`src/rtl/fic_apb_pkg.sv`:
```
`timescale 1ns/1ps
// Shared types and default constants for the FIC APB splitter.
package fic_apb_pkg;

  typedef enum logic [2:0] {
    IDLE,
    SETUP,
    ACCESS,
    DECERR,
    DONE
  } apb_state_e;

  localparam int unsigned ERR_CNT_W = 16;

  localparam int unsigned DEF_NUM_SLOTS      = 4;
  localparam int unsigned DEF_ADDR_WIDTH     = 32;
  localparam int unsigned DEF_DATA_WIDTH     = 32;
  localparam logic [31:0] DEF_BASE_ADDR      = 32'h4000_0000;
  localparam int unsigned DEF_SLOT_SHIFT     = 12;
  localparam int unsigned DEF_TIMEOUT_CYCLES = 255;

  // Width needed to index n items; never below one bit.
  function automatic int unsigned clog2_min1(input int unsigned n);
    return (n > 1) ? $clog2(n) : 1;
  endfunction

endpackage

```
`src/rtl/apb_timeout_ctr.sv`:
```
`timescale 1ns/1ps
// Access-phase wait counter: expired fires on the TIMEOUT_CYCLES-th enabled cycle.
module apb_timeout_ctr
  import fic_apb_pkg::*;
#(
  parameter int unsigned TIMEOUT_CYCLES = DEF_TIMEOUT_CYCLES
) (
  input  logic clk,
  input  logic rst,
  input  logic clear,
  input  logic enable,
  output logic expired
);

  localparam int unsigned LIMIT = (TIMEOUT_CYCLES == 0) ? 0 : TIMEOUT_CYCLES - 1;
  localparam int unsigned CNT_W = clog2_min1(TIMEOUT_CYCLES + 1);

  logic [CNT_W-1:0] cnt_q;
  logic [CNT_W-1:0] cnt_d;

  // Clear wins over count; the count parks at LIMIT so it never wraps.
  always_comb begin
    cnt_d = cnt_q;
    if (clear) begin
      cnt_d = '0;
    end else if (enable && (cnt_q != CNT_W'(LIMIT))) begin
      cnt_d = cnt_q + CNT_W'(1);
    end
  end

  // Count register.
  always_ff @(posedge clk or posedge rst) begin
    if (rst) begin
      cnt_q <= '0;
    end else begin
      cnt_q <= cnt_d;
    end
  end

  assign expired = (TIMEOUT_CYCLES != 0) && enable && (cnt_q == CNT_W'(LIMIT));

endmodule

```
`src/rtl/fic_apb_splitter.sv`:
```
`timescale 1ns/1ps
// One-master to NUM_SLOTS-slave APB splitter with decode errors, timeout and error log.
module fic_apb_splitter
  import fic_apb_pkg::*;
#(
  parameter int unsigned           NUM_SLOTS      = DEF_NUM_SLOTS,
  parameter int unsigned           ADDR_WIDTH     = DEF_ADDR_WIDTH,
  parameter int unsigned           DATA_WIDTH     = DEF_DATA_WIDTH,
  parameter logic [ADDR_WIDTH-1:0] BASE_ADDR      = ADDR_WIDTH'(DEF_BASE_ADDR),
  parameter int unsigned           SLOT_SHIFT     = DEF_SLOT_SHIFT,
  parameter int unsigned           TIMEOUT_CYCLES = DEF_TIMEOUT_CYCLES
) (
  input  logic                            MCCC_CLK_BASE,
  input  logic                            MSS_RESET,
  input  logic [ADDR_WIDTH-1:0]           FIC_0_APB_M_PADDR,
  input  logic                            FIC_0_APB_M_PSEL,
  input  logic                            FIC_0_APB_M_PENABLE,
  input  logic                            FIC_0_APB_M_PWRITE,
  input  logic [DATA_WIDTH-1:0]           FIC_0_APB_M_PWDATA,
  output logic [DATA_WIDTH-1:0]           FIC_0_APB_M_PRDATA,
  output logic                            FIC_0_APB_M_PREADY,
  output logic                            FIC_0_APB_M_PSLVERR,
  output logic [ADDR_WIDTH-1:0]           S_PADDR,
  output logic                            S_PWRITE,
  output logic                            S_PENABLE,
  output logic [DATA_WIDTH-1:0]           S_PWDATA,
  output logic [NUM_SLOTS-1:0]            S_PSEL,
  input  logic [NUM_SLOTS*DATA_WIDTH-1:0] S_PRDATA,
  input  logic [NUM_SLOTS-1:0]            S_PREADY,
  input  logic [NUM_SLOTS-1:0]            S_PSLVERR,
  output logic [ERR_CNT_W-1:0]            ERR_COUNT,
  output logic [ADDR_WIDTH-1:0]           LAST_ERR_ADDR
);

  localparam int unsigned SLOT_W = clog2_min1(NUM_SLOTS);

  apb_state_e            state_q, state_d;
  logic [ADDR_WIDTH-1:0] addr_q, addr_d;
  logic                  write_q, write_d;
  logic [DATA_WIDTH-1:0] wdata_q, wdata_d;
  logic [SLOT_W-1:0]     slot_q, slot_d;
  logic [DATA_WIDTH-1:0] rdata_q, rdata_d;
  logic                  err_q, err_d;
  logic [ERR_CNT_W-1:0]  err_cnt_q, err_cnt_d;
  logic [ADDR_WIDTH-1:0] last_err_q, last_err_d;

  logic [ADDR_WIDTH-1:0] offset, slot_wide;
  logic                  in_range;
  logic [NUM_SLOTS-1:0]  slot_onehot;
  logic                  sel_ready, sel_err;
  logic [DATA_WIDTH-1:0] sel_rdata;
  logic                  tmo_clear, tmo_en, tmo_expired;

  // The access phase is tracked internally, so upstream PENABLE carries nothing we need.
  logic unused_penable;
  assign unused_penable = FIC_0_APB_M_PENABLE;

  // Address decode; addresses below BASE_ADDR wrap high and are rejected explicitly.
  assign offset    = FIC_0_APB_M_PADDR - BASE_ADDR;
  assign slot_wide = offset >> SLOT_SHIFT;
  assign in_range  = (FIC_0_APB_M_PADDR >= BASE_ADDR) && (slot_wide < ADDR_WIDTH'(NUM_SLOTS));

  // Only the latched slot's response is observed.
  assign slot_onehot = NUM_SLOTS'(1) << slot_q;
  assign sel_ready   = S_PREADY[slot_q];
  assign sel_err     = S_PSLVERR[slot_q];
  assign sel_rdata   = S_PRDATA[slot_q*DATA_WIDTH +: DATA_WIDTH];

  apb_timeout_ctr #(
    .TIMEOUT_CYCLES(TIMEOUT_CYCLES)
  ) u_timeout (
    .clk    (MCCC_CLK_BASE),
    .rst    (MSS_RESET),
    .clear  (tmo_clear),
    .enable (tmo_en),
    .expired(tmo_expired)
  );

  // FSM state register.
  always_ff @(posedge MCCC_CLK_BASE or posedge MSS_RESET) begin
    if (MSS_RESET) begin
      state_q <= IDLE;
    end else begin
      state_q <= state_d;
    end
  end

  // Next-state logic; upstream PSEL is only looked at in IDLE.
  always_comb begin
    state_d = state_q;
    unique case (state_q)
      IDLE:    if (FIC_0_APB_M_PSEL) state_d = in_range ? SETUP : DECERR;
      SETUP:   state_d = ACCESS;
      ACCESS:  if (sel_ready || tmo_expired) state_d = DONE;
      DECERR:  state_d = DONE;
      DONE:    state_d = IDLE;
      default: state_d = IDLE;
    endcase
  end

  // Output decode from state and latched transfer registers.
  always_comb begin
    FIC_0_APB_M_PREADY  = 1'b0;
    FIC_0_APB_M_PRDATA  = '0;
    FIC_0_APB_M_PSLVERR = 1'b0;
    S_PADDR             = '0;
    S_PWRITE            = 1'b0;
    S_PWDATA            = '0;
    S_PENABLE           = 1'b0;
    S_PSEL              = '0;
    tmo_clear           = 1'b0;
    tmo_en              = 1'b0;
    if (state_q != IDLE) begin
      S_PADDR  = addr_q;
      S_PWRITE = write_q;
      S_PWDATA = wdata_q;
    end
    unique case (state_q)
      SETUP: begin
        S_PSEL    = slot_onehot;
        tmo_clear = 1'b1;
      end
      ACCESS: begin
        S_PSEL    = slot_onehot;
        S_PENABLE = 1'b1;
        tmo_en    = 1'b1;
      end
      DONE: begin
        FIC_0_APB_M_PREADY  = 1'b1;
        FIC_0_APB_M_PRDATA  = rdata_q;
        FIC_0_APB_M_PSLVERR = err_q;
      end
      default: ;
    endcase
  end

  // Transfer capture, response capture and error logging.
  always_comb begin
    addr_d     = addr_q;
    write_d    = write_q;
    wdata_d    = wdata_q;
    slot_d     = slot_q;
    rdata_d    = rdata_q;
    err_d      = err_q;
    err_cnt_d  = err_cnt_q;
    last_err_d = last_err_q;
    unique case (state_q)
      IDLE: begin
        if (FIC_0_APB_M_PSEL) begin
          addr_d  = FIC_0_APB_M_PADDR;
          write_d = FIC_0_APB_M_PWRITE;
          wdata_d = FIC_0_APB_M_PWDATA;
          slot_d  = SLOT_W'(slot_wide);
          rdata_d = '0;
          err_d   = 1'b0;
        end
      end
      ACCESS: begin
        if (sel_ready) begin
          rdata_d = sel_rdata;
          err_d   = sel_err;
        end else if (tmo_expired) begin
          rdata_d = '0;
          err_d   = 1'b1;
        end
      end
      DECERR: begin
        rdata_d = '0;
        err_d   = 1'b1;
      end
      DONE: begin
        if (err_q) begin
          if (err_cnt_q != '1) err_cnt_d = err_cnt_q + ERR_CNT_W'(1);
          last_err_d = addr_q;
        end
      end
      default: ;
    endcase
  end

  // Datapath registers.
  always_ff @(posedge MCCC_CLK_BASE or posedge MSS_RESET) begin
    if (MSS_RESET) begin
      addr_q     <= '0;
      write_q    <= 1'b0;
      wdata_q    <= '0;
      slot_q     <= '0;
      rdata_q    <= '0;
      err_q      <= 1'b0;
      err_cnt_q  <= '0;
      last_err_q <= '0;
    end else begin
      addr_q     <= addr_d;
      write_q    <= write_d;
      wdata_q    <= wdata_d;
      slot_q     <= slot_d;
      rdata_q    <= rdata_d;
      err_q      <= err_d;
      err_cnt_q  <= err_cnt_d;
      last_err_q <= last_err_d;
    end
  end

  assign ERR_COUNT     = err_cnt_q;
  assign LAST_ERR_ADDR = last_err_q;

endmodule

```
`config.mk`:
```
export PLATFORM = ihp-sg13g2
export DESIGN_NAME = fic_apb_splitter
export DESIGN_NICKNAME = d
export VERILOG_FILES = /design/src/rtl/fic_apb_pkg.sv /design/src/rtl/apb_timeout_ctr.sv /design/src/rtl/fic_apb_splitter.sv
export SDC_FILE = /design/constraint.sdc
export NUM_CORES = 1
export LEC_CHECK = 0
export BUFFER_PORTS_ARGS = -buffer_cell sg13g2_buf_2
export CAP_MARGIN = 25
export CORE_UTILIZATION = 50
export CTS_CLUSTER_DIAMETER = 30
export DETAILED_ROUTE_END_ITERATION = 16
export PLACE_DENSITY_LB_ADDON = 0.15
export SLEW_MARGIN = 20
export SYNTH_ARGS = -nofsm -noshare
export SYNTH_HDL_FRONTEND = slang
export SYNTH_SLANG_ARGS = --single-unit
```
`constraint.sdc`:
```
create_clock -name MCCC_CLK_BASE -period 4.5 [get_ports MCCC_CLK_BASE]
set_clock_uncertainty 0.05 [all_clocks]
set_input_delay 0.45 -clock MCCC_CLK_BASE [delete_from_list [all_inputs] [get_ports MCCC_CLK_BASE]]
set_output_delay 0.45 -clock MCCC_CLK_BASE [all_outputs]
set_load 0.01 [all_outputs]
```
==> reports/results.tsv, run 1 <==
stage	metric	value	unit
grt	grt_pass1_vias	6679	
critical_path	crit_top_cell	buf_1	
die	nWellTaps	0	
critical_path	worstPathArrival	1710	ps
outcome	violations	max-fanout violations	
power	powerDensity	345	nW/um2
min_path	hold_class	input pin to register	
synthesis	synth_fp_nets	863	
clocking	clk_pin_slew	30	ps
clocking	cts_tree	built	
critical_path	slowest_delay	210	ps
grt	grt.overflow.total	0	
route	dr.pass1.iters	4	
grt	grt_usage	10.4	%
grt	antenna_found_initial	0	
route	via_per_inst	5.58	
critical_path	slowest_stage	dfrbpq_1	
min_path	hold-path-endpoint	addr_q[10]	
die	initial_core_util	50.8	%
sta	max_freq	0.453	GHz
clocking	cts-resized-gates	0	
sta	finalCritPeriodShare	49.0	%
die	num_rows	44	
route	drt_iter0_drc	284	
clocking	root_buffer	buf_8	
route	drc_errors	0	
clocking	cts_setup_buffers	0	
placement	routabilityCongestion	0.589	
placement	place_inst	1043	
route	routed_wl	33100	um
flow_run	max_cap_viol_count	0	
synthesis	ys_seq_area_share	54.2	%
synthesis	ys.flop_type	dfrbpq_1	
critical_path	r2r_cells	6	
synthesis	synth.distinct_cells	34	
clocking	holdBufCountCts	0	
sta	max-slew-margin-rel	84.7	%
critical_path	cp_top_family	buffers and inverters	
sta	hold_viol_final	0	
placement	port_buffers	355	
power	p_leak	715	nW
sta	tns	0	ps
cells_and_area	final_layout_size_suffix_gt1_share	38.3	%
die	design.die.area	41400	um2
sta	setup_violations	0	
synthesis	ys_ff_latch	157	
die	die_x	204	um
critical_path	r2r_setup_slack	2580	ps
die	die_y	204	um
route	wl_per_cell	30.3	um
critical_path	crit_path_end_kind	output pin	
route	postRouteAntennaNets	0	
min_path	whs_path_depth	2	
grt	grt_pass1_wl	48900	um
clocking	clock_sinks	157	
clocking	clockBufferDepth	3	
sta	rsz0062_at_grt	no	
clocking	clk_latency	370	ps
critical_path	timing.rr.start	addr_q[13]	
clocking	cts-htree-levels	5	
cells_and_area	layout_commonest_cell	buf_2	
power	vdd_drop_max	2.96	mV
critical_path	start_kind	register	
sta	worst_slack	2290	ps
cells_and_area	final_nets	1299	
critical_path	worst-setup-path-type	register to output pin	
sta	drv_slew	0	
synthesis	synth_area	14200	um2
sta	tightest_slew	383	ps
die	io_pins	357	
min_path	hold_start	FIC_0_APB_M_PADDR[10]	
clocking	cts-buffers-inserted	49	
critical_path	required	4000	ps
cells_and_area	diodes	0	
route	vias	6105	
synthesis	synthCells	658	
critical_path	crit_fanout	8	
outcome	status	complete, but fails checks	
cells_and_area	final_cell_mix	buf_2 (355), dfrbpq_1 (157), mux2_1 (98), buf_1 (74), nor2b_1 (67)	
sta	drv_fanout	1	
critical_path	r2r-end	rdata_q[20]	
grt	grt_max_degree	17	
die	core_area	27900	um2
placement	dp_hpwl	27200	um
cells_and_area	instances_no_fill	1095	
sta	finalCriticalPeriod	2210	ps
cells_and_area	area_growth_syn_to_layout	33.4	%
critical_path	crit_chain	nor2_1 -> and2_1 -> buf_1 -> buf_1 -> buf_1 -> buf_1 -> and2_1 -> buf_2	
critical_path	cp_num_buf_inv	5	
synthesis	syn_avg_cell_area	21.6	um2
cells_and_area	final_util	67.8	%
placement	dpl_worst_slack	2400	ps
synthesis	ys_warn_count	1	
## Yosys cell counts (10+ instances only)
| cell | instances | share of area, % |
|---|---|---|
| a21oi_1 | 10 | 0.64 |
| o21ai_1 | 39 | 2.5 |
| nor2b_1 | 67 | 4.3 |
| nor2_1 | 17 | 0.87 |
| mux4_1 | 34 | 9.1 |
| buf_2 | 10 | 0.64 |
| nand2_1 | 45 | 2.3 |
| inv_1 | 45 | 1.7 |
| mux2_1 | 98 | 13 |
| and2_1 | 35 | 2.2 |
| buf_1 | 18 | 0.92 |
| nand4_1 | 10 | 0.77 |
| dfrbpq_1 | 157 | 54 |
## metal layers
metal	GRT usage (%)	share of wire (%)	routed length, um
Metal2	25.6	54	17900
Metal4	0.0538	0.50	167
Metal3	16.9	45	15100
Metal5	0	0.012	4
## worst register-to-register path: stages (launching register included)
cell and delay (ps):
dfrbpq_1 330, buf_1 290, buf_1 300, buf_1 380, mux4_1 340, nand2_1 50
o21ai_1 50
## where the power goes
group / internal [W] / switching (W) / total, W
combinational: 0.00114 / 0.000905 / 0.00204
clock: 0.00105 / 0.000460 / 0.00151
sequential: 0.00273 / 0.000242 / 0.00297
total: 0.00492 / 0.00161 / 0.00653
## layout make-up
type | instances | area [um2]
sequential | 157 | 7690
clock inverter | 3 | 16.3
inverter | 46 | 252
multi-input combinational | 411 | 5720
clock buffer | 49 | 1500
fill | 1319 | 9000
timing repair buffer | 429 | 3760
## kinds of logic (layout without fill, tap and decap cells)
logic type | count (synthesis) | count (layout) | synth area share [%]
compound gates | 54 | 54 | 3.54
simple gates | 213 | 213 | 13.9
buf+inv | 90 | 527 | 5.55
mux | 132 | 132 | 21.6
xor+xnor | 12 | 12 | 1.23
flops | 157 | 157 | 54.2
## per-stage QoR
stage	instance area [um2]	hold WS, ps	power (W)
after floorplan	14200	220	0.00435
after global placement	17400	222	0.00502
after detailed placement	17400	237	0.00504
after CTS	18900	200	0.00657
after global routing	18900	180	0.00683
final	18900	223	0.00653
## how the worst max path moves through the flow
stage                from                endpoint  cells past startpoint
5_1_grt        state_q[0]  FIC_0_APB_M_PRDATA[20]                      8
3_3_place_gp    MSS_RESET             wdata_q[11]                      7
4_1_cts        state_q[0]  FIC_0_APB_M_PRDATA[19]                      8
2_1_floorplan   MSS_RESET            ERR_COUNT[0]                      1
6_report       state_q[0]  FIC_0_APB_M_PRDATA[19]                      8
3_5_place_dp    MSS_RESET              wdata_q[4]                      7
## state kept, by name, summed over array words and instances, names as in the netlist
name,cells
addr_q,32
state_q,3
LAST_ERR_ADDR,32
wdata_q,32
u_timeout.cnt_q,8
rdata_q,32
ERR_COUNT,16
err_q,1
write_q,1
Power figures use the tool's default switching activity.
==> inputs of run 2 (changes only) <==
--- a/config.mk
+++ b/config.mk
@@ -5,9 +5,10 @@
 export SDC_FILE = /design/constraint.sdc
 export NUM_CORES = 1
 export LEC_CHECK = 0
+export ABC_AREA = 1
 export BUFFER_PORTS_ARGS = -buffer_cell sg13g2_buf_2
 export CAP_MARGIN = 25
-export CORE_UTILIZATION = 50
+export CORE_UTILIZATION = 49
 export CTS_CLUSTER_DIAMETER = 30
 export DETAILED_ROUTE_END_ITERATION = 16
 export PLACE_DENSITY_LB_ADDON = 0.15
==> constraint.sdc (replaced) <==
create_clock -name MCCC_CLK_BASE -period 2.1 [get_ports MCCC_CLK_BASE]
set_clock_uncertainty 0.05 [all_clocks]
set_input_delay 0.21 -clock MCCC_CLK_BASE [delete_from_list [all_inputs] [get_ports MCCC_CLK_BASE]]
set_output_delay 0.21 -clock MCCC_CLK_BASE [all_outputs]
set_load 0.01 [all_outputs]
==> reports/results.tsv, run 2 <==
stage	metric	value	unit
outcome	status	complete, but fails checks	
outcome	violations	max-fanout violations	
sta	drv_slew	0	
flow_run	max_cap_viol_count	0	
sta	setup_violations	0	
die	design.die.area	41200	um2
cells_and_area	final_cell_mix	buf_2 (370), dfrbpq_1 (157), nor2_1 (121), inv_1 (95), buf_1 (94)	
critical_path	crit_path_end_kind	register	
clocking	cts-buffers-inserted	49	
placement	port_buffers	355	
synthesis	synth_common_cells	dfrbpq_1 (157), nor2_1 (121), inv_1 (93)	
synthesis	synth_area_leader_cell	dfrbpq_1	
cells_and_area	final_nets	1577	
route	wl_metal3	17000	um
route	wl_metal2	18900	um
clocking	cts-htree-levels	5	
placement	placed_area	17600	um2
cells_and_area	final_layout_size_suffix_gt1_share	31.8	%
critical_path	worst-setup-path-type	register to register	
synthesis	synth_area	13800	um2
power	power_frac_clock	23.0	%
grt	grt_max_degree	17	
cells_and_area	diodes	0	
synthesis	yosysMostFrequentCell	dfrbpq_1	
route	via_per_inst	5.51	
synthesis	ys_seq_area_share	55.7	%
die	io_pins	357	
clocking	clock_sinks	157	
grt	grt_pass1_vias	7936	
die	initial_core_util	49.6	%
clocking	clk_latency	370	ps
clocking	root_buffer	buf_8	
die	num_rows	44	
clocking	cts_tree	built	
critical_path	r2r_cells	11	
critical_path	worstSetupEndpoint	ERR_COUNT[2]	
synthesis	synth_fp_nets	1042	
min_path	hold_class	input pin to asynchronous set/reset pin	
placement	routabilityCongestion	0.626	
synthesis	ys.flop_type	dfrbpq_1	
route	drc_errors	0	
grt	grt.overflow.total	0	
die	die_y	203	um
sta	tightest_slew	437	ps
clocking	clk_pin_slew	30	ps
critical_path	crit_fanout	8	
sta	max_freq	0.528	GHz
sta	hold_viol_final	0	
cells_and_area	nFillCells	1236	
synthesis	ys_warn_count	1	
critical_path	worstPathArrival	2100	ps
power	vdd_drop_max	9.14	mV
sta	tns	0	ps
die	die_x	203	um
cells_and_area	area_growth_syn_to_layout	46.1	%
power	switching_power	0.00383	W
placement	dp_hpwl	28700	um
critical_path	start_kind	register	
synthesis	synthCells	837	
power	combPwrFrac	33.2	%
synthesis	synth.distinct_cells	26	
synthesis	synthTopCellsByArea	dfrbpq_1 (56%), nor2_1 (6.4%), a22oi_1 (5.3%)	
route	wl_per_cell	27.0	um
route	postRouteAntennaNets	0	
power	powerDensity	696	nW/um2
synthesis	yosysTopAreaCellShare	55.7	%
critical_path	timing.rr.start	ERR_COUNT[0]	
critical_path	r2r-end	ERR_COUNT[2]	
sta	max-slew-margin-rel	82.6	%
critical_path	required	2300	ps
cells_and_area	design_area	20200	um2
sta	finalCritPeriodShare	90.2	%
critical_path	r2r_setup_slack	210	ps
sta	rsz0062_at_grt	no	
die	core_area	27900	um2
die	nWellTaps	0	
grt	antenna_found_initial	0	
route	wl_metal4	1150	um
power	intPower	0.0102	W
cells_and_area	layout_commonest_cell	buf_2	
grt	grt_usage	11.9	%
power	p_leak	655	nW
synthesis	syn_avg_cell_area	16.5	um2
sta	finalCriticalPeriod	1890	ps
power	seqPwrFrac	43.8	%
critical_path	crit_start	ERR_COUNT[0]	
grt	grt_pass1_wl	56200	um
route	vias	7562	
clocking	clockBufferDepth	3	
route	drt_iter0_drc	392	
route	routed_wl	37100	um
synthesis	ys_ff_latch	157	
power	p_sw_share	27.3	%
route	dr.pass1.iters	4	
sta	drv_fanout	1	
==> run 2: cell types whose count changed after synthesis, moves of 32 or more <==
cell,previous run,this run
a22oi_1,3,67
nor2_1,17,121
buf_1,18,50
inv_1,45,93
and2_1,35,1
mux4_1,34,0
o21ai_1,39,72
mux2_1,98,33
==> run 2: power groups by stage <==
stage | combinational [W] | clock (W) | sequential [W]
after floorplan | 0.00248 | 0 | 0.00615
after global placement | 0.00445 | 0 | 0.00615
after detailed placement | 0.00451 | 0 | 0.00616
after CTS | 0.00460 | 0.00326 | 0.00614
after global routing | 0.00512 | 0.00340 | 0.00623
final | 0.00466 | 0.00323 | 0.00615
==> run 2: layout make-up <==
class	count	area (um2)	area share, %
multi-input cells	531	5120	25.4
clock inverters	3	16.3	0.0809
flip-flops and latches	157	7690	38.1
clock buffers	49	1500	7.45
inverters	93	508	2.52
repair buffers	540	5340	26.5
==> run 2: logic make-up after synthesis <==
family,count (synthesis),share of synthesized area (%)
buffers and inverters,149,7.24
multiplexers,33,4.34
AND/OR/NAND/NOR,281,16.4
AO/OA/AOI/OAI,209,15.4
flip-flops,157,55.7
XOR/XNOR,8,0.841
==> run 2: worst min-delay path by stage <==
| stage | startpoint | end | slack, ps | cells past startpoint |
|---|---|---|---|---|
| 2_1_floorplan | u_timeout.cnt_q[7] | u_timeout.cnt_q[7] | 210 | 1 |
| 3_3_place_gp | u_timeout.cnt_q[7] | u_timeout.cnt_q[7] | 230 | 1 |
| 3_5_place_dp | u_timeout.cnt_q[7] | u_timeout.cnt_q[7] | 240 | 1 |
| 4_1_cts | MSS_RESET | addr_q[22] | 50 | 2 |
| 5_1_grt | MSS_RESET | addr_q[22] | 50 | 2 |
| 6_report | MSS_RESET | addr_q[22] | 50 | 2 |
==> run 2: worst max-delay path, stage by stage (launching register included) <==
cell and delay, ps:
dfrbpq_1 230, nand2_2 100, nor3_2 170, nand4_1 250, nor3_2 130, nand4_1 260
nor2_2 100, nand3_1 130, nand2_2 120, buf_8 110, nand3_1 80, nand2_1 40
==> run 2: per-layer routing <==
| metal | global-route usage (%) | part of all wire (%) | vias to the layer above |
|---|---|---|---|
| Metal3 | 19.3 | 46 | 157 |
| Metal1 | - | - | 3998 |
| Metal4 | 0.444 | 3.1 | 0 |
| Metal5 | 0 | 0 | - |
| Metal2 | 28.8 | 51 | 3407 |
==> run 2: what timing repair did <==
| action | in CTS | in global routing |
|---|---|---|
| setup buffers | 0 | 0 |
| hold endpoints to repair | 65 | 0 |
| gates resized for setup | 0 | 3 |
| setup endpoints to repair | 0 | 1 |
| hold buffers | 65 | 0 |
==> run 2: through the flow <==
step / std cells / utilization [%] / total power, W / setup slack (ps) / hold slack [ps]
floorplan: 837 / - / 0.00864 / 269 / 213
global placement: 1256 / 63.1 / 0.0106 / 300 / 229
detailed placement: 1256 / 63.1 / 0.0107 / 224 / 238
CTS: 1373 / 72.4 / 0.0140 / 57.9 / 50.9
global route: 1373 / 72.4 / 0.0148 / 21.7 / 47.2
finish: 1373 / 72.4 / 0.0140 / 205 / 54.3
==> inputs of run 3 (changes only) <==
--- a/config.mk
+++ b/config.mk
@@ -5,10 +5,9 @@
 export SDC_FILE = /design/constraint.sdc
 export NUM_CORES = 1
 export LEC_CHECK = 0
-export ABC_AREA = 1
 export BUFFER_PORTS_ARGS = -buffer_cell sg13g2_buf_2
 export CAP_MARGIN = 25
-export CORE_UTILIZATION = 49
+export CORE_UTILIZATION = 50
 export CTS_CLUSTER_DIAMETER = 30
 export DETAILED_ROUTE_END_ITERATION = 16
 export PLACE_DENSITY_LB_ADDON = 0.15
==> reports/results.tsv, run 3 (same netlist as run 1, synthesis figures left out) <==
stage	metric	value	unit
outcome	violations	max-fanout violations	
route	wl_metal3	15700	um
clocking	cts_setup_buffers	0	
cells_and_area	seq_area	7690	um2
die	die_y	204	um
cells_and_area	area_growth_syn_to_layout	41.5	%
cells_and_area	layout_commonest_cell	buf_2	
power	p_leak	671	nW
sta	finalCritPeriodShare	89.8	%
clocking	cts_tree	built	
clocking	clockBufferDepth	3	
clocking	clock_sinks	157	
die	core_area	27900	um2
route	vias	6537	
grt	grt_usage	11.1	%
sta	max_freq	0.531	GHz
placement	routabilityCongestion	0.597	
route	drt_iter0_drc	329	
critical_path	worstPathArrival	1620	ps
cells_and_area	final_cell_mix	buf_2 (361), dfrbpq_1 (157), mux2_1 (98), buf_1 (74), nor2b_1 (67)	
grt	grt.overflow.total	0	
clocking	cts-htree-levels	5	
critical_path	crit_chain	nor3_2 -> buf_1 -> buf_1 -> buf_1 -> nor2b_1 -> buf_2	
die	initial_core_util	50.8	%
die	nWellTaps	0	
grt	antenna_found_initial	0	
route	wl_per_cell	30.1	um
power	powerDensity	705	nW/um2
sta	rsz0062_at_grt	no	
route	dr.pass1.iters	4	
clocking	clk_pin_slew	30	ps
critical_path	start_kind	register	
critical_path	crit_top_cell	buf_1	
sta	setup_violations	0	
cells_and_area	nFillCells	1210	
die	design.die.area	41400	um2
placement	dp_hpwl	27400	um
critical_path	slowest_stage	nor3_2	
sta	hold_viol_final	0	
route	via_per_inst	5.60	
outcome	status	complete, but fails checks	
route	wl_metal2	19200	um
grt	grt_pass1_vias	7009	
route	postRouteAntennaNets	0	
route	routed_wl	35200	um
clocking	clk_latency	370	ps
critical_path	required	1840	ps
power	vdd_drop_max	10.4	mV
die	io_pins	357	
clocking	root_buffer	buf_8	
placement	port_buffers	355	
die	die_x	204	um
route	drc_errors	0	
sta	drv_fanout	1	
die	num_rows	44	
grt	grt_pass1_wl	51800	um
sta	finalCriticalPeriod	1880	ps
critical_path	cp_num_buf_inv	4	
clocking	cts-buffers-inserted	49	
cells_and_area	final_layout_size_suffix_gt1_share	36.6	%
sta	max-slew-margin-rel	85.0	%
placement	dpl_worst_slack	445	ps
sta	tns	0	ps
cells_and_area	final_nets	1372	
critical_path	slowest_delay	290	ps
sta	worst_slack	215	ps
sta	tightest_slew	377	ps
route	wl_metal4	265	um
critical_path	cp_top_family	buffers and inverters	
critical_path	worst-setup-path-type	register to output pin	
critical_path	crit_fanout	8	
grt	grt_max_degree	17	
cells_and_area	multiInputGateArea	5720	um2
cells_and_area	diodes	0	
sta	drv_slew	0	
flow_run	max_cap_viol_count	0	
min_path	hold_class	input pin to asynchronous set/reset pin	
critical_path	crit_path_end_kind	output pin	
## run 3: per-stage QoR
stage / instances / power [W] / util (%) / area (um2) / hold WS (ps)
after floorplan: 658 / 0.00930 / - / 14200 / 220
after CTS: 1168 / 0.0142 / 71.9 / 20100 / 57.9
after detailed placement: 1050 / 0.0108 / 62.6 / 17500 / 236
after global routing: 1168 / 0.0148 / 71.9 / 20100 / 55.5
final: 1168 / 0.0142 / 71.9 / 20100 / 66.7
after global placement: 1050 / 0.0108 / 62.6 / 17500 / 226
## run 3: where the power goes
part           total [W]  switching [W]  internal (W)
registers        0.00636       0.000519       0.00584
logic            0.00456        0.00204       0.00252
clock network    0.00324       0.000985       0.00226
## run 3: routing by layer
layer	GRT usage (%)	share of wire [%]	vias to the layer above
Metal2	27.8	55	3043
Metal5	0	0	-
Metal3	17.6	45	59
Metal4	0	0.75	0
Metal1	-	-	3435
## run 3: layout make-up
cell class	count	share of cell area [%]
Sequential cell	157	38.3
Multi-Input combinational cell	411	28.5
Timing Repair Buffer	502	24.4
Clock buffer	49	7.49
Inverter	46	1.26
Clock inverter	3	0.0813
## run 3: repair_timing
item | 4_1_cts | 5_1_grt
hold buffers | 66 | 0
endpoints found under the setup margin | 0 | 1
gates resized for setup | 0 | 1
hold endpoints to repair | 66 | 0
## run 3: path summary, 6_finish.rpt
| kind | start | to | slack (ps) | cells past startpoint |
|---|---|---|---|---|
| hold reg to reg | ERR_COUNT[10] | ERR_COUNT[10] | 240 | 1 |
| setup / recovery | state_q[0] | S_PWDATA[21] | 220 | 6 |
| setup reg to reg | u_timeout.cnt_q[4] | rdata_q[2] | 430 | 7 |
| min in group MCCC_CLK_BASE | S_PRDATA[77] | rdata_q[13] | 140 | 4 |
| max in group asynchronous | MSS_RESET | addr_q[8] | 1240 | 5 |
| hold / removal | MSS_RESET | wdata_q[19] | 70 | 2 |
## run 3: worst register-to-register path, stage by stage, from the launching register on
cell and delay [ps]:
dfrbpq_1 230, nand4_1 150, nor4_2 210, nor3_2 110
nor3_2 270, buf_1 210, buf_1 220, o21ai_1 90
